==> config.mk <==
export PLATFORM = ihp-sg13g2
export DESIGN_NAME = arm_fetch_unit_flat
export DESIGN_NICKNAME = d
export VERILOG_FILES = /design/src/rtl/arm_fetch_if.sv /design/src/rtl/arm_fetch_unit.sv /design/src/flat_wrapper.sv
export SDC_FILE = /design/constraint.sdc
export NUM_CORES = 1
export LEC_CHECK = 0
export ABC_CLOCK_PERIOD_IN_PS = 12800
export BUFFER_PORTS_ARGS = -buffer_cell sg13g2_buf_2
export CAP_MARGIN = 25
export CORE_MARGIN = 35
export CORE_UTILIZATION = 35
export DETAILED_ROUTE_END_ITERATION = 12
export GPL_ROUTABILITY_DRIVEN = 0
export PLACE_DENSITY = 0.59
export SYNTH_ARGS = -nofsm -noshare
export SYNTH_HDL_FRONTEND = slang
export SYNTH_SLANG_ARGS = --single-unit
export TNS_END_PERCENT = 30
==> constraint.sdc <==
create_clock -name clk -period 12.8 [get_ports clk]
set_input_delay 2.56 -clock clk [delete_from_list [all_inputs] [get_ports clk]]
set_output_delay 2.56 -clock clk [all_outputs]
set_load 0.02 [all_outputs]
==> src/rtl/arm_fetch_if.sv <==
// Fetch-unit bundle: instruction-memory req/ack, decode valid/ready, redirect and halt control.
// Counter outputs are present only when ARM_FETCH_STATS_EN is defined.
interface arm_fetch_if #(
  parameter int ADDR_W = 30,
  parameter int DEPTH  = 4
);
  localparam int LVL_W = $clog2(DEPTH) + 1;

  logic              imem_req;
  logic [ADDR_W-1:0] imem_addr;
  logic              imem_ack;
  logic [31:0]       imem_rdata;
  logic              inst_valid;
  logic [31:0]       inst;
  logic [ADDR_W-1:0] inst_pc;
  logic              inst_ready;
  logic              redirect;
  logic [ADDR_W-1:0] redirect_addr;
  logic              halt_req;
  logic              halted;
  logic [LVL_W-1:0]  fifo_level;

`ifdef ARM_FETCH_STATS_EN
  logic [31:0] stat_fetched;
  logic [31:0] stat_discarded;

  modport master (
    output imem_req, imem_addr, inst_valid, inst, inst_pc, halted, fifo_level,
           stat_fetched, stat_discarded,
    input  imem_ack, imem_rdata, inst_ready, redirect, redirect_addr, halt_req
  );
  modport slave (
    input  imem_req, imem_addr, inst_valid, inst, inst_pc, halted, fifo_level,
           stat_fetched, stat_discarded,
    output imem_ack, imem_rdata, inst_ready, redirect, redirect_addr, halt_req
  );
`else
  modport master (
    output imem_req, imem_addr, inst_valid, inst, inst_pc, halted, fifo_level,
    input  imem_ack, imem_rdata, inst_ready, redirect, redirect_addr, halt_req
  );
  modport slave (
    input  imem_req, imem_addr, inst_valid, inst, inst_pc, halted, fifo_level,
    output imem_ack, imem_rdata, inst_ready, redirect, redirect_addr, halt_req
  );
`endif
endinterface

==> src/rtl/arm_fetch_unit.sv <==
// Instruction-fetch front end: req/ack memory port, prefetch FIFO, redirect flush, halt/drain.
// Optional fetch/discard counters are enabled by defining ARM_FETCH_STATS_EN.
module arm_fetch_unit #(
  parameter int                ADDR_W   = 30,
  parameter int                DEPTH    = 4,
  parameter logic [ADDR_W-1:0] RESET_PC = '0
) (
  input  logic        clk,
  input  logic        rst,
  arm_fetch_if.master bus
);
  localparam int               PTR_W    = $clog2(DEPTH);
  localparam int               LVL_W    = PTR_W + 1;
  localparam logic [LVL_W-1:0] FULL_LVL = LVL_W'(DEPTH);

  typedef enum logic [1:0] {IDLE, WAIT, HALTED} state_t;

  typedef struct packed {
    logic [31:0]       word;
    logic [ADDR_W-1:0] pc;
  } entry_t;

  state_t            state;
  logic [ADDR_W-1:0] next_addr;
  logic              stale;
  entry_t            mem [DEPTH];
  logic [PTR_W-1:0]  wr_ptr;
  logic [PTR_W-1:0]  rd_ptr;
  logic [PTR_W-1:0]  head_ptr;
  logic [LVL_W-1:0]  level;
  logic              ack_fire;
  logic              push;
  logic              pop;
  logic              can_issue;

  // An ack only counts while a request is out; stale or redirect-coincident words are dropped.
  assign ack_fire  = bus.imem_req && bus.imem_ack;
  assign push      = ack_fire && !stale && !bus.redirect;
  assign pop       = bus.inst_valid && bus.inst_ready && !bus.redirect;
  assign can_issue = !bus.halt_req && !bus.redirect && (level < FULL_LVL);

  // NOTE: all state here uses <= so every branch reads the pre-edge values of its neighbours.
  always_ff @(posedge clk or posedge rst) begin
    if (rst) begin
      state         <= IDLE;
      bus.imem_req  <= 1'b0;
      bus.imem_addr <= RESET_PC;
      bus.halted    <= 1'b0;
      next_addr     <= RESET_PC;
      stale         <= 1'b0;
    end else begin
      if (bus.redirect)  next_addr <= bus.redirect_addr;
      else if (push)     next_addr <= next_addr + ADDR_W'(1);

      // A request in flight cannot be aborted, so its eventual word is marked for discard.
      if (ack_fire)                          stale <= 1'b0;
      else if (bus.redirect && bus.imem_req) stale <= 1'b1;

      unique case (state)
        IDLE: begin
          if (bus.halt_req) begin
            state      <= HALTED;
            bus.halted <= 1'b1;
          end else if (can_issue) begin
            state         <= WAIT;
            bus.imem_req  <= 1'b1;
            bus.imem_addr <= next_addr;
          end
        end
        WAIT: begin
          if (bus.imem_ack) begin
            bus.imem_req <= 1'b0;
            if (bus.halt_req) begin
              state      <= HALTED;
              bus.halted <= 1'b1;
            end else begin
              state <= IDLE;
            end
          end
        end
        HALTED: begin
          if (!bus.halt_req) begin
            state      <= IDLE;
            bus.halted <= 1'b0;
          end
        end
        default: state <= IDLE;
      endcase
    end
  end

  // NOTE: the small entry array is reset so inst/inst_pc leave reset at zero instead of X.
  always_ff @(posedge clk or posedge rst) begin
    if (rst) begin
      wr_ptr <= '0;
      rd_ptr <= '0;
      level  <= '0;
      for (int i = 0; i < DEPTH; i++) mem[i] <= '0;
    end else if (bus.redirect) begin
      rd_ptr <= wr_ptr;
      level  <= '0;
    end else begin
      if (push) begin
        mem[wr_ptr] <= entry_t'{word: bus.imem_rdata, pc: bus.imem_addr};
        wr_ptr      <= wr_ptr + PTR_W'(1);
      end
      if (pop) rd_ptr <= rd_ptr + PTR_W'(1);
      if (push && !pop)      level <= level + LVL_W'(1);
      else if (pop && !push) level <= level - LVL_W'(1);
    end
  end

  // When empty, show the most recently written slot so inst holds its last value.
  assign head_ptr       = (level != '0) ? rd_ptr : rd_ptr - PTR_W'(1);
  assign bus.inst_valid = (level != '0);
  assign bus.inst       = mem[head_ptr].word;
  assign bus.inst_pc    = mem[head_ptr].pc;
  assign bus.fifo_level = level;

`ifdef ARM_FETCH_STATS_EN
  logic discard_ack;
  assign discard_ack = ack_fire && (stale || bus.redirect);

  always_ff @(posedge clk or posedge rst) begin
    if (rst) begin
      bus.stat_fetched   <= '0;
      bus.stat_discarded <= '0;
    end else begin
      if (ack_fire) bus.stat_fetched <= bus.stat_fetched + 32'd1;
      bus.stat_discarded <= bus.stat_discarded
                          + (bus.redirect ? 32'(level) : 32'd0)
                          + (discard_ack  ? 32'd1      : 32'd0);
    end
  end
`endif
endmodule

==> src/flat_wrapper.sv <==
// flat-port wrapper written by rule: the top's interface ports become plain ports
module arm_fetch_unit_flat 
#(
  parameter int                ADDR_W   = 30,
  parameter int                DEPTH    = 4,
  parameter logic [ADDR_W-1:0] RESET_PC = '0
)
  (clk, rst, bus_imem_req, bus_imem_addr, bus_inst_valid, bus_inst, bus_inst_pc, bus_halted, bus_fifo_level, bus_imem_ack, bus_imem_rdata, bus_inst_ready, bus_redirect, bus_redirect_addr, bus_halt_req);
  arm_fetch_if #(.ADDR_W(ADDR_W), .DEPTH(DEPTH)) bus_i ();
  input  logic clk;
  input  logic rst;
  output wire logic [$bits(bus_i.imem_req)-1:0] bus_imem_req;
  output wire logic [$bits(bus_i.imem_addr)-1:0] bus_imem_addr;
  output wire logic [$bits(bus_i.inst_valid)-1:0] bus_inst_valid;
  output wire logic [$bits(bus_i.inst)-1:0] bus_inst;
  output wire logic [$bits(bus_i.inst_pc)-1:0] bus_inst_pc;
  output wire logic [$bits(bus_i.halted)-1:0] bus_halted;
  output wire logic [$bits(bus_i.fifo_level)-1:0] bus_fifo_level;
  input wire logic [$bits(bus_i.imem_ack)-1:0] bus_imem_ack;
  input wire logic [$bits(bus_i.imem_rdata)-1:0] bus_imem_rdata;
  input wire logic [$bits(bus_i.inst_ready)-1:0] bus_inst_ready;
  input wire logic [$bits(bus_i.redirect)-1:0] bus_redirect;
  input wire logic [$bits(bus_i.redirect_addr)-1:0] bus_redirect_addr;
  input wire logic [$bits(bus_i.halt_req)-1:0] bus_halt_req;
  assign bus_imem_req = bus_i.imem_req;
  assign bus_imem_addr = bus_i.imem_addr;
  assign bus_inst_valid = bus_i.inst_valid;
  assign bus_inst = bus_i.inst;
  assign bus_inst_pc = bus_i.inst_pc;
  assign bus_halted = bus_i.halted;
  assign bus_fifo_level = bus_i.fifo_level;
  assign bus_i.imem_ack = bus_imem_ack;
  assign bus_i.imem_rdata = bus_imem_rdata;
  assign bus_i.inst_ready = bus_inst_ready;
  assign bus_i.redirect = bus_redirect;
  assign bus_i.redirect_addr = bus_redirect_addr;
  assign bus_i.halt_req = bus_halt_req;
  arm_fetch_unit #(.ADDR_W(ADDR_W), .DEPTH(DEPTH), .RESET_PC(RESET_PC)) u_core (.clk(clk), .rst(rst), .bus(bus_i));
endmodule
======== Word-level counts from Yosys, hierarchy flattened ========
Index checks and enable logic that the tools add are counted.
word-level totals
  output and inout port bits .............. 98
  logic and storage cells ................. 97
  flip-flop bits (word level) ............. 320
cells by class
  mux-type cells .......................... 30
  bitwise logic cells ..................... 4
  equality and inequality tests ........... 7
  add/sub/neg operators ................... 6
  reductions and logical operators ........ 29
  magnitude comparators ................... 4
operators by type and width
  operator               count
  $bwmux 248             1
  $mux 62                3
  $bmux 62 s2            1
  $demux 62 s2           1
  $mux 30                2
  $add 30x1->30 const B  1
  $mux 2                 8
  $logic_and 1x1->1      11
  $mux 3                 3
  $reduce_and 3->1       3
  $reduce_bool 3->1      3
  $mux 1                 8
  $reduce_bool 2->1      4
  $ge 3x3->1 const B     2
  $ne 2x2->1 const B     3
  $not 2->3              2
  $pmux 2 s3             1
  $logic_not 1->1        5
  $add 2x1->2 const B    2
  $reduce_and 4->1       1
  $add 3x1->3 const B    1
  $lt 3x1->1 const B     1
  $lt 3x3->1 const B     1
  $ne 3x2->1 const B     1
  other kinds (10)       11

======== Logic depth before layout (Yosys ltp) ========
Gate-level depths: netlist of the first run.
  word-level depth ........................ 8
  depth in mapped cells ................... 7

======== Worst setup path before layout of the first run ========
Ideal clock, no wire load.
  path kind ............................... register -> output
  start point ............................. register u_core.level[2] (netlist: u_core.bus.fifo_level[2])
  end point ............................... output bus_inst[0]
  path buffers ............................ 3
  required time ........................... 10.240 ns
  setup slack ............................. 8.971 ns
  cell stages (with the launch flop) ...... 7
  arrival time ............................ 1.269 ns
  cells stage by stage .................... dfrbpq_1 -> or3_1 -> buf_2 -> xor2_1 -> buf_2 -> buf_2 -> mux4_1
on the way
  cells in the longest elaborated chain, start to end .. 6
RTL lines
  what                                        line                   text
  start, declared                             arm_fetch_unit.sv:30   logic [LVL_W-1:0] level;
  start signal, assigned                      arm_fetch_unit.sv:108  if (push && !pop) level <= level + LVL_W'(1);
  start signal, assigned                      arm_fetch_unit.sv:109  else if (pop && !push) level <= level - LVL_W'(1);
  $reduce_bool 3->1                           -
  via bus_inst_valid                          flat_wrapper.sv:14     output wire logic [$bits(bus_i.inst_valid)-1:0] bus_inst_valid;
  $mux 2                                      arm_fetch_unit.sv:114  assign head_ptr = (level != '0) ? rd_ptr : rd_ptr - PTR_W'(1);
  $not 2->3 (not written as such)             arm_fetch_unit.sv:116  assign bus.inst = mem[head_ptr].word;
  $bmux 62 s2                                 arm_fetch_unit.sv:116
  $mux 62 (not written as such) (2 in a row)  arm_fetch_unit.sv:116
  end, declared                               flat_wrapper.sv:15     output wire logic [$bits(bus_i.inst)-1:0] bus_inst;
The timed path passes the listed nets, and every way through them passes these cells. The select of a mux whose other input is x is not followed.

======== Worst setup path after layout of the first run ========
  start point ............................. register u_core.level[2] (netlist: u_core.bus.fifo_level[2])
  end point ............................... output bus_inst[4]
on the way
  cells in the longest elaborated chain, start to end .. 6
RTL lines
  what                                        line
  $reduce_bool 3->1                           arm_fetch_unit.sv:114
  $mux 2                                      arm_fetch_unit.sv:114
  $not 2->3 (not written as such)             arm_fetch_unit.sv:116
  $bmux 62 s2                                 arm_fetch_unit.sv:116
  $mux 62 (not written as such) (2 in a row)  arm_fetch_unit.sv:116
Every way passes these cells. The select of a mux whose other input is x is not followed.

==> report_table.html, run 1 <==
<table>
<tr><th>Metric</th><th>Value</th></tr>
<tr><th colspan="2">Worst setup path</th></tr>
<tr><td>Type of the worst setup path</td><td>reg2out</td></tr>
<tr><td>Delay contributed by the slowest stage of the critical path</td><td>0.41 ns</td></tr>
<tr><td>Type of element launching the critical path</td><td>register</td></tr>
<tr><td>Critical Path Most Common Cell</td><td>sg13g2_buf_1</td></tr>
<tr><td>WP data arrival</td><td>2.57 ns</td></tr>
<tr><td>Series of cell instances along the critical path</td><td>or3_1, xor2_1, buf_1, buf_1, buf_1, mux4_1, buf_2</td></tr>
<tr><td>Data required time of the worst path</td><td>10.24 ns</td></tr>
<tr><td>Cell with the largest stage delay on the worst path</td><td>sg13g2_buf_1</td></tr>
<tr><td>Peak fanout along the critical path</td><td>8</td></tr>
<tr><td>Sort of element at the end of the critical path</td><td>output pin</td></tr>
<tr><th colspan="2">Floorplanning</th></tr>
<tr><td>Tap Cells</td><td>0</td></tr>
<tr><td>Total core area</td><td>71500 µm²</td></tr>
<tr><td>Die width</td><td>341 µm</td></tr>
<tr><td>Starting Density</td><td>35.9%</td></tr>
<tr><td>Height of the die</td><td>341 µm</td></tr>
<tr><td>Num ports</td><td>166</td></tr>
<tr><td>Core Rows</td><td>70</td></tr>
<tr><td>Die area</td><td>116000 µm²</td></tr>
<tr><th colspan="2">Finish</th></tr>
<tr><td>Post-layout util</td><td>41.2%</td></tr>
<tr><td>Area overhead of the layout relative to synthesis</td><td>14.8%</td></tr>
<tr><td>Ratio of cells with drive above 1 in the final layout</td><td>18.3%</td></tr>
<tr><td>Number of nets in the finished design</td><td>1261</td></tr>
<tr><td>Number of diodes</td><td>0</td></tr>
<tr><th colspan="2">Clock network</th></tr>
<tr><td>Clk root buf</td><td>sg13g2_buf_8</td></tr>
<tr><td>CTS Sinks</td><td>320</td></tr>
<tr><td>CTS H-tree lvls</td><td>3</td></tr>
<tr><td>Buffer count from post-CTS setup fixing</td><td>0</td></tr>
<tr><td>Clock transition at path regs</td><td>0.03 ns</td></tr>
<tr><td>TritonCTS clock tree</td><td>done</td></tr>
<tr><td>Worst-case clock buffer depth</td><td>3</td></tr>
<tr><td>Number of clock buffers inserted by TritonCTS</td><td>49</td></tr>
<tr><td>Hold-fix buffer count after cts</td><td>0</td></tr>
<tr><td>Number of gates given a new drive strength after cts</td><td>0</td></tr>
<tr><td>Source-to-sink clock delay at the later pin of the worst-skew pair</td><td>0.31 ns</td></tr>
<tr><th colspan="2">GRT</th></tr>
<tr><td>Tot GR Track Use</td><td>5.68%</td></tr>
<tr><td>Pin count of the biggest net entering global routing</td><td>9</td></tr>
<tr><td>Number of antenna violations at the first check in global routing</td><td>0</td></tr>
<tr><td>Wire length of the first global-routing pass</td><td>75800 µm</td></tr>
<tr><td>GRT overflow</td><td>0</td></tr>
<tr><td>Vias in the first global route</td><td>9387</td></tr>
<tr><th colspan="2">Synth</th></tr>
<tr><td>Number of synthesized register bits</td><td>320</td></tr>
<tr><td>Synth Area per Inst</td><td>28.1 µm²</td></tr>
<tr><td>Synthesis Warnings</td><td>1</td></tr>
<tr><td>Cell type with the highest aggregate area in the netlist</td><td>sg13g2_dfrbpq_1</td></tr>
<tr><td>Sequential element share of the synthesized area</td><td>61.1%</td></tr>
<tr><td>Leading post-synthesis cells by cell area</td><td>sg13g2_dfrbpq_1 (61%), sg13g2_mux2_1 (20%), sg13g2_mux4_1 (9.2%)</td></tr>
<tr><td>Post-Synthesis Cell Area</td><td>25700 µm²</td></tr>
<tr><td>Number of distinct library cells after synthesis</td><td>28</td></tr>
<tr><td>Post-Synthesis Cells</td><td>914</td></tr>
<tr><td>Yosys top cell area share</td><td>61.1%</td></tr>
<tr><td>Syn nets</td><td>982</td></tr>
<tr><th colspan="2">STA</th></tr>
<tr><td>Share of the cycle needed by the critical path after routing</td><td>40.1%</td></tr>
<tr><td>Largest clock skew in the final design</td><td>0.00860 ns</td></tr>
<tr><td>Pins over their fanout limit</td><td>0</td></tr>
<tr><td>Worst-Margin Slew</td><td>1.11 ns</td></tr>
<tr><td>Max-Slew Margin vs Limit</td><td>55.9%</td></tr>
<tr><td>Unrepaired setup endpoints after global routing</td><td>false</td></tr>
<tr><td>Sum of negative setup slack</td><td>0 ns</td></tr>
<tr><td>Max-slew violation count</td><td>0</td></tr>
<tr><td>Peak Freq</td><td>0.195 GHz</td></tr>
<tr><td>Total of endpoints with negative setup slack in the final report</td><td>0</td></tr>
<tr><td>Final Hold Fails</td><td>0</td></tr>
<tr><td>Min setup slack post-route</td><td>7.67 ns</td></tr>
<tr><td>Shortest period the worst path allows</td><td>5.13 ns</td></tr>
<tr><th colspan="2">Power</th></tr>
<tr><td>Pwr per Cell Area</td><td>149 nW/µm²</td></tr>
<tr><td>Pleak</td><td>2850 nW</td></tr>
<tr><td>Worst voltage drop across the vdd grid</td><td>1.64 mV</td></tr>
<tr><th colspan="2">Place</th></tr>
<tr><td>Count of buffers inserted at the top-level ports</td><td>165</td></tr>
<tr><td>Half-perimeter wire length of the detailed placement result</td><td>39800 µm</td></tr>
<tr><td>Minimum setup slack after placement</td><td>7.84 ns</td></tr>
<tr><th colspan="2">Route</th></tr>
<tr><td>Initial DRC Count</td><td>250</td></tr>
<tr><td>Length of the first detailed-routing pass in iterations</td><td>4</td></tr>
<tr><td>Total Wirelength</td><td>51500 µm</td></tr>
<tr><td>Metal3 WL</td><td>25300 µm</td></tr>
<tr><td>Wl on Metal2</td><td>26100 µm</td></tr>
<tr><td>Vias</td><td>8079</td></tr>
<tr><td>Drc violations</td><td>0</td></tr>
<tr><td>Avg Vias per Cell</td><td>6.78</td></tr>
<tr><td>Top sig layer</td><td>Metal4</td></tr>
<tr><td>Post-detailed-route count of antenna-violating nets</td><td>0</td></tr>
<tr><td>Metal4 layer wire length in the routed design</td><td>124 µm</td></tr>
<tr><td>Routed length per placed instance</td><td>43.2 µm</td></tr>
<tr><th colspan="2">Run</th></tr>
<tr><td>Reported max-cap violation count</td><td>0</td></tr>
<tr><th colspan="2">Min path</th></tr>
<tr><td>HP Class</td><td>reg2reg</td></tr>
<tr><th colspan="2">Outcome</th></tr>
<tr><td>Result of the run</td><td>complete, no violations</td></tr>
</table>
## final cells by class
class,count,area (µm²)
Inverter,7,38.1
Multi-Input combinational cell,527,9330
Timing Repair Buffer,288,2390
Sequential cell,320,15700
Fill cell,4060,42000
Clock buffer,49,2030
## sequential cells by signal, summed over array words and instances (netlist names)
signal                 cells
u_core.bus.fifo_level      3
u_core.bus.halted          1
u_core.bus.imem_addr      30
u_core.bus.imem_req        1
u_core.mem               248
u_core.next_addr          30
u_core.rd_ptr              2
u_core.stale               1
u_core.state               2
u_core.wr_ptr              2
## cell usage in the layout (no fill, tap or decap), drive strengths merged
cell / Yosys / final
and4: 1 / 1
mux4: 62 / 62
nor2: 11 / 11
nor2b: 4 / 4
xor2: 23 / 23
nand3: 12 / 12
inv: 7 / 7
nor3: 6 / 6
a21oi: 7 / 7
and2: 6 / 6
nand2: 44 / 44
xnor2: 16 / 16
and3: 1 / 1
nand4: 11 / 11
mux2: 281 / 281
nand2b: 1 / 1
buf: 60 / 337
o21ai: 32 / 32
dfrbpq: 320 / 320
or4: 1 / 1
nand3b: 1 / 1
or3: 2 / 2
nor4: 5 / 5
## synth_stat cells
cell and count:
sg13g2_mux4_1 62, sg13g2_buf_8 1, sg13g2_xnor2_1 16, sg13g2_o21ai_1 32
sg13g2_mux2_1 281, sg13g2_and3_1 1, sg13g2_buf_2 35, sg13g2_nand3_1 12
sg13g2_a21oi_1 7, sg13g2_or3_1 2, sg13g2_buf_1 11, sg13g2_nand2b_1 1
sg13g2_xor2_1 23, sg13g2_or4_1 1, sg13g2_nor3_1 4, sg13g2_nor3_2 2
sg13g2_nor4_1 3, sg13g2_nor2b_1 4, sg13g2_buf_4 13, sg13g2_nor4_2 2
sg13g2_nand3b_1 1, sg13g2_inv_1 7, sg13g2_nor2_1 11, sg13g2_nand2_1 44
sg13g2_and4_1 1, sg13g2_nand4_1 11, sg13g2_dfrbpq_1 320, sg13g2_and2_1 6
## path summary, 6_finish.rpt
check | cells past startpoint | from | to | slack [ns]
worst min-delay path | 1 | u_core.state[1]$_DFFE_PP0P_ | u_core.state[0]$_DFFE_PP0P_ | 0.29
worst max register to register | 6 | u_core.bus.imem_req$_DFFE_PP0P_ | u_core.mem[216]$_DFFE_PP0P_ | 10.32
worst max-delay path | 7 | u_core.bus.fifo_level[2]$_DFFE_PP0P_ | bus_inst[4] | 7.67
min in group asynchronous | 2 | rst | u_core.mem[50]$_DFFE_PP0P_ | 2.56
max in group asynchronous | 11 | rst | u_core.mem[202]$_DFFE_PP0P_ | 8.31
worst min register to register | 1 | u_core.state[1]$_DFFE_PP0P_ | u_core.state[0]$_DFFE_PP0P_ | 0.29
## report_power, final
group	switching, mW	internal, mW
sequential	0.163	1.90
clock	0.282	0.504
combinational	0.673	0.864
## cells by family (layout without fill, tap and decap cells)
group	after synthesis	after routing	share of synthesized area (%)
mux	343	343	29.1
flops	320	320	61.1
xor+xnor	39	39	2.21
compound gates	39	39	1.38
simple gates	106	106	3.71
buf+inv	67	344	2.52
## per-layer routing
metal   GRT usage (%)  vias up
Metal1              -     4215
Metal2           12.8     3858
Metal3           10.1        6
Metal4              0        0
Metal5              0        -
## critical path: cells and delay by family, from the launching register on
kind / cells / cell delay, ns
buffers and inverters: 4 / 1.18
xor gates and xnor gates: 1 / 0.34
and+or+nand+nor: 1 / 0.21
DFF: 1 / 0.21
muxes: 1 / 0.31
## through the flow
| stage | area, µm² | power, mW | hold slack, ns | cells |
|---|---|---|---|---|
| floorplan | 25700 | 3.14 | 0.252 | 914 |
| global placement | 27400 | 3.66 | 0.278 | 1142 |
| detailed placement | 27400 | 3.66 | 0.284 | 1142 |
| CTS | 29500 | 4.46 | 0.292 | 1191 |
| global route | 29500 | 4.59 | 0.311 | 1191 |
| finish | 29500 | 4.39 | 0.293 | 1191 |
No activity file was read; power rests on OpenSTA's default activity.
==> run 2: changes to the inputs <==
--- a/config.mk
+++ b/config.mk
@@ -5,14 +5,15 @@
 export SDC_FILE = /design/constraint.sdc
 export NUM_CORES = 1
 export LEC_CHECK = 0
-export ABC_CLOCK_PERIOD_IN_PS = 12800
+export ABC_AREA = 1
+export ABC_CLOCK_PERIOD_IN_PS = 4270
 export BUFFER_PORTS_ARGS = -buffer_cell sg13g2_buf_2
 export CAP_MARGIN = 25
 export CORE_MARGIN = 35
 export CORE_UTILIZATION = 35
 export DETAILED_ROUTE_END_ITERATION = 12
 export GPL_ROUTABILITY_DRIVEN = 0
-export PLACE_DENSITY = 0.59
+export PLACE_DENSITY = 0.6
 export SYNTH_ARGS = -nofsm -noshare
 export SYNTH_HDL_FRONTEND = slang
 export SYNTH_SLANG_ARGS = --single-unit
==> constraint.sdc (replaced) <==
create_clock -name clk -period 4.27 [get_ports clk]
set_input_delay 0.854 -clock clk [delete_from_list [all_inputs] [get_ports clk]]
set_output_delay 0.854 -clock clk [all_outputs]
set_load 0.02 [all_outputs]
==> report_table.html, run 2 <==
<table>
<tr><th>Metric</th><th>Value</th></tr>
<tr><th colspan="2">Outcome</th></tr>
<tr><td>Result of the run</td><td>complete, no violations (unchanged)</td></tr>
<tr><th colspan="2">GRT</th></tr>
<tr><td>Number of antenna violations at the first check in global routing</td><td>0 (unchanged)</td></tr>
<tr><td>Pin count of the biggest net entering global routing</td><td>9 (unchanged)</td></tr>
<tr><td>Wire length of the first global-routing pass</td><td>90000 µm (was 75800 µm)</td></tr>
<tr><td>Vias in the first global route</td><td>12900 (was 9387)</td></tr>
<tr><td>GRT overflow</td><td>0 (unchanged)</td></tr>
<tr><td>Tot GR Track Use</td><td>6.42% (was 5.68%)</td></tr>
<tr><th colspan="2">STA</th></tr>
<tr><td>Sum of negative setup slack</td><td>0 ns (unchanged)</td></tr>
<tr><td>Pins over their fanout limit</td><td>0 (unchanged)</td></tr>
<tr><td>Peak Freq</td><td>0.304 GHz</td></tr>
<tr><td>Worst-Margin Slew</td><td>0.466 ns (was 1.11 ns)</td></tr>
<tr><td>Max-Slew Margin vs Limit</td><td>81.4% (was 55.9%)</td></tr>
<tr><td>Max-slew violation count</td><td>0 (unchanged)</td></tr>
<tr><td>Total of endpoints with negative setup slack in the final report</td><td>0 (unchanged)</td></tr>
<tr><td>Largest clock skew in the final design</td><td>0.00550 ns (was 0.00860 ns)</td></tr>
<tr><td>Shortest period the worst path allows</td><td>3.29 ns</td></tr>
<tr><td>Share of the cycle needed by the critical path after routing</td><td>77.0%</td></tr>
<tr><td>Final Hold Fails</td><td>0 (unchanged)</td></tr>
<tr><td>Unrepaired setup endpoints after global routing</td><td>false (unchanged)</td></tr>
<tr><th colspan="2">Power</th></tr>
<tr><td>Worst voltage drop across the vdd grid</td><td>28.8 mV (was 1.64 mV)</td></tr>
<tr><td>Total chip power</td><td>12.7 mW (was 4.39 mW)</td></tr>
<tr><td>Pleak</td><td>2830 nW (was 2850 nW)</td></tr>
<tr><td>Pwr per Cell Area</td><td>416 nW/µm² (was 149 nW/µm²)</td></tr>
<tr><th colspan="2">Floorplanning</th></tr>
<tr><td>Total core area</td><td>73600 µm² (was 71500 µm²)</td></tr>
<tr><td>Core Rows</td><td>71 (was 70)</td></tr>
<tr><td>Num ports</td><td>166 (unchanged)</td></tr>
<tr><td>Die width</td><td>345 µm (was 341 µm)</td></tr>
<tr><td>Height of the die</td><td>345 µm (was 341 µm)</td></tr>
<tr><td>Tap Cells</td><td>0 (unchanged)</td></tr>
<tr><td>Starting Density</td><td>35.9% (about the same)</td></tr>
<tr><td>Die area</td><td>119000 µm² (was 116000 µm²)</td></tr>
<tr><th colspan="2">Clock network</th></tr>
<tr><td>Number of clock buffers inserted by TritonCTS</td><td>49 (unchanged)</td></tr>
<tr><td>CTS H-tree lvls</td><td>3 (unchanged)</td></tr>
<tr><td>Clk root buf</td><td>sg13g2_buf_8 (unchanged)</td></tr>
<tr><td>Hold-fix buffer count after cts</td><td>0 (unchanged)</td></tr>
<tr><td>Worst-case clock buffer depth</td><td>3 (unchanged)</td></tr>
<tr><td>Clock transition at path regs</td><td>0.03 ns (about the same)</td></tr>
<tr><td>Buffer count from post-CTS setup fixing</td><td>0 (unchanged)</td></tr>
<tr><td>CTS Sinks</td><td>320 (unchanged)</td></tr>
<tr><td>Source-to-sink clock delay at the later pin of the worst-skew pair</td><td>0.31 ns (about the same)</td></tr>
<tr><td>TritonCTS clock tree</td><td>done (unchanged)</td></tr>
<tr><td>Number of gates given a new drive strength after cts</td><td>0 (unchanged)</td></tr>
<tr><th colspan="2">Synth</th></tr>
<tr><td>Leading post-synthesis cells by instance count</td><td>sg13g2_nand2_1 (498), sg13g2_dfrbpq_1 (320), sg13g2_o21ai_1 (288), sg13g2_a21oi_1 (135), sg13g2_inv_1 (117) (was sg13g2_dfrbpq_1 (320), sg13g2_mux2_1 (281), sg13g2_mux4_1 (62), sg13g2_nand2_1 (44), sg13g2_buf_2 (35))</td></tr>
<tr><td>Synth Area per Inst</td><td>16.0 µm² (was 28.1 µm²)</td></tr>
<tr><td>Leading post-synthesis cells by cell area</td><td>sg13g2_dfrbpq_1 (59%), sg13g2_nand2_1 (14%), sg13g2_o21ai_1 (9.9%) (was sg13g2_dfrbpq_1 (61%), sg13g2_mux2_1 (20%), sg13g2_mux4_1 (9.2%))</td></tr>
<tr><td>Most repeated cell in the gate-level netlist after synthesis</td><td>sg13g2_nand2_1 (was sg13g2_dfrbpq_1)</td></tr>
<tr><td>Post-Synthesis Cells</td><td>1649 (was 914)</td></tr>
<tr><td>Sequential element share of the synthesized area</td><td>59.4% (was 61.1%)</td></tr>
<tr><td>Yosys top cell area share</td><td>59.4% (was 61.1%)</td></tr>
<tr><td>Most common flop cell mapped by yosys</td><td>sg13g2_dfrbpq_1 (unchanged)</td></tr>
<tr><td>Number of synthesized register bits</td><td>320 (unchanged)</td></tr>
<tr><td>Post-Synthesis Cell Area</td><td>26400 µm² (was 25700 µm²)</td></tr>
<tr><td>Syn nets</td><td>1717 (was 982)</td></tr>
<tr><td>Synthesis Warnings</td><td>1 (unchanged)</td></tr>
<tr><td>Number of distinct library cells after synthesis</td><td>20 (was 28)</td></tr>
<tr><td>Cell type with the highest aggregate area in the netlist</td><td>sg13g2_dfrbpq_1 (unchanged)</td></tr>
<tr><th colspan="2">Worst setup path</th></tr>
<tr><td>Data required time of the worst path</td><td>3.42 ns (was 10.24 ns)</td></tr>
<tr><td>Worst reg2reg startpoint</td><td>u_core.next_addr[1]$_DFFE_PP0P_ (was u_core.bus.imem_req$_DFFE_PP0P_)</td></tr>
<tr><td>Type of element launching the critical path</td><td>register (unchanged)</td></tr>
<tr><td>Peak fanout along the critical path</td><td>8 (unchanged)</td></tr>
<tr><td>Sort of element at the end of the critical path</td><td>output pin (unchanged)</td></tr>
<tr><td>Startpoint of the most critical setup path</td><td>u_core.bus.fifo_level[0]$_DFFE_PP0P_ (was u_core.bus.fifo_level[2]$_DFFE_PP0P_)</td></tr>
<tr><td>WP data arrival</td><td>2.43 ns (was 2.57 ns)</td></tr>
<tr><td>Type of the worst setup path</td><td>reg2out (unchanged)</td></tr>
<tr><th colspan="2">Route</th></tr>
<tr><td>Total Wirelength</td><td>59600 µm (was 51500 µm)</td></tr>
<tr><td>Drc violations</td><td>0 (unchanged)</td></tr>
<tr><td>Initial DRC Count</td><td>658 (was 250)</td></tr>
<tr><td>Vias</td><td>12400 (was 8079)</td></tr>
<tr><td>Avg Vias per Cell</td><td>6.31 (was 6.78)</td></tr>
<tr><td>Routed length per placed instance</td><td>30.4 µm (was 43.2 µm)</td></tr>
<tr><td>Length of the first detailed-routing pass in iterations</td><td>5 (was 4)</td></tr>
<tr><td>Post-detailed-route count of antenna-violating nets</td><td>0 (unchanged)</td></tr>
<tr><th colspan="2">Place</th></tr>
<tr><td>Count of buffers inserted at the top-level ports</td><td>165 (unchanged)</td></tr>
<tr><td>Half-perimeter wire length of the detailed placement result</td><td>46500 µm (was 39800 µm)</td></tr>
<tr><th colspan="2">Finish</th></tr>
<tr><td>Ratio of cells with drive above 1 in the final layout</td><td>11.5% (was 18.3%)</td></tr>
<tr><td>Largest registers</td><td>u_core.mem x248, u_core.bus.imem_addr x30, u_core.next_addr x30 (unchanged)</td></tr>
<tr><td>Number of diodes</td><td>0 (unchanged)</td></tr>
<tr><td>Largest reg by FF count</td><td>u_core.mem (unchanged)</td></tr>
<tr><td>Most common cell after layout, fill and taps aside</td><td>sg13g2_nand2_1 (was sg13g2_dfrbpq_1)</td></tr>
<tr><td>Top library cells by usage in the layout, fill and taps aside</td><td>sg13g2_nand2_1 (498), sg13g2_dfrbpq_1 (320), sg13g2_o21ai_1 (288) (was sg13g2_dfrbpq_1 (320), sg13g2_mux2_1 (281), sg13g2_buf_2 (165))</td></tr>
<tr><td>Flip-flop count of the largest register, all copies and words added</td><td>248 (unchanged)</td></tr>
<tr><td>Area overhead of the layout relative to synthesis</td><td>16.0% (was 14.8%)</td></tr>
<tr><td>Number of nets in the finished design</td><td>2032 (was 1261)</td></tr>
<tr><th colspan="2">Min path</th></tr>
<tr><td>Hold Path Origin</td><td>u_core.stale$_DFFE_PP0P_ (was u_core.state[1]$_DFFE_PP0P_)</td></tr>
<tr><td>HP Class</td><td>reg2reg (unchanged)</td></tr>
<tr><th colspan="2">Run</th></tr>
<tr><td>Reported max-cap violation count</td><td>0 (unchanged)</td></tr>
</table>
-- run 2: power breakdown --
part | internal (mW) | switching [mW]
clock network | 1.51 | 0.864
logic | 1.35 | 2.69
registers | 5.80 | 0.517
total | 8.65 | 4.07
-- run 2: metal layers --
layer	global-route usage (%)	part of all wire, %	wire, µm
Metal2	14.6	50	29900
Metal4	0	1.2	743
Metal3	11.4	49	29000
Metal5	0	0	0
-- run 2: layout make-up --
cell class | count | area, µm²
Inverter | 118 | 646
Clock buffer | 49 | 2030
Multi-Input combinational cell | 1097 | 9210
Sequential cell | 320 | 15700
Fill cell | 4593 | 42900
Timing Repair Buffer | 378 | 3050
-- run 2: worst paths after layout --
| check | end | slack, ns | depth (start not counted) |
|---|---|---|---|
| min in group asynchronous | u_core.mem[211]$_DFFE_PP0P_ | 0.86 | 2 |
| setup / recovery | bus_inst[29] | 0.98 | 12 |
| max in group asynchronous | u_core.next_addr[5]$_DFFE_PP0P_ | 2.32 | 7 |
| hold reg to reg | u_core.stale$_DFFE_PP0P_ | 0.28 | 2 |
| setup reg to reg | u_core.next_addr[29]$_DFFE_PP0P_ | 1.48 | 15 |
| hold / removal | u_core.stale$_DFFE_PP0P_ | 0.28 | 2 |
-- run 2: kinds of logic after synthesis --
logic type,after synthesis,share of synthesized area (%)
DFF,320,59.4
xor gates and xnor gates,5,0.275
and+or+nand+nor,602,17.3
AOI/OAI and AO/OA,490,17.3
buffers and inverters,232,5.66
-- run 2: critical path, cell delays in order (launching register included) --
cell	delay (ns)
sg13g2_dfrbpq_1	0.22
sg13g2_nor3_1	0.24
sg13g2_inv_1	0.14
sg13g2_nand2_1	0.05
sg13g2_nand2_1	0.18
sg13g2_inv_1	0.18
sg13g2_buf_1	0.22
sg13g2_buf_2	0.17
sg13g2_buf_1	0.18
sg13g2_buf_1	0.20
sg13g2_nand2_1	0.10
sg13g2_a22oi_1	0.11
sg13g2_buf_2	0.13
-- run 2: metrics by stage --
step	util [%]	instance area, µm²	hold slack (ns)	cells	setup WS [ns]
finish	41.6	30600	0.285	1962	0.984
floorplan	-	26400	0.262	1649	0.485
global route	41.6	30600	0.298	1962	0.609
detailed placement	38.9	28600	0.275	1913	1.27
global placement	38.9	28600	0.276	1913	1.39
CTS	41.6	30600	0.283	1962	0.902
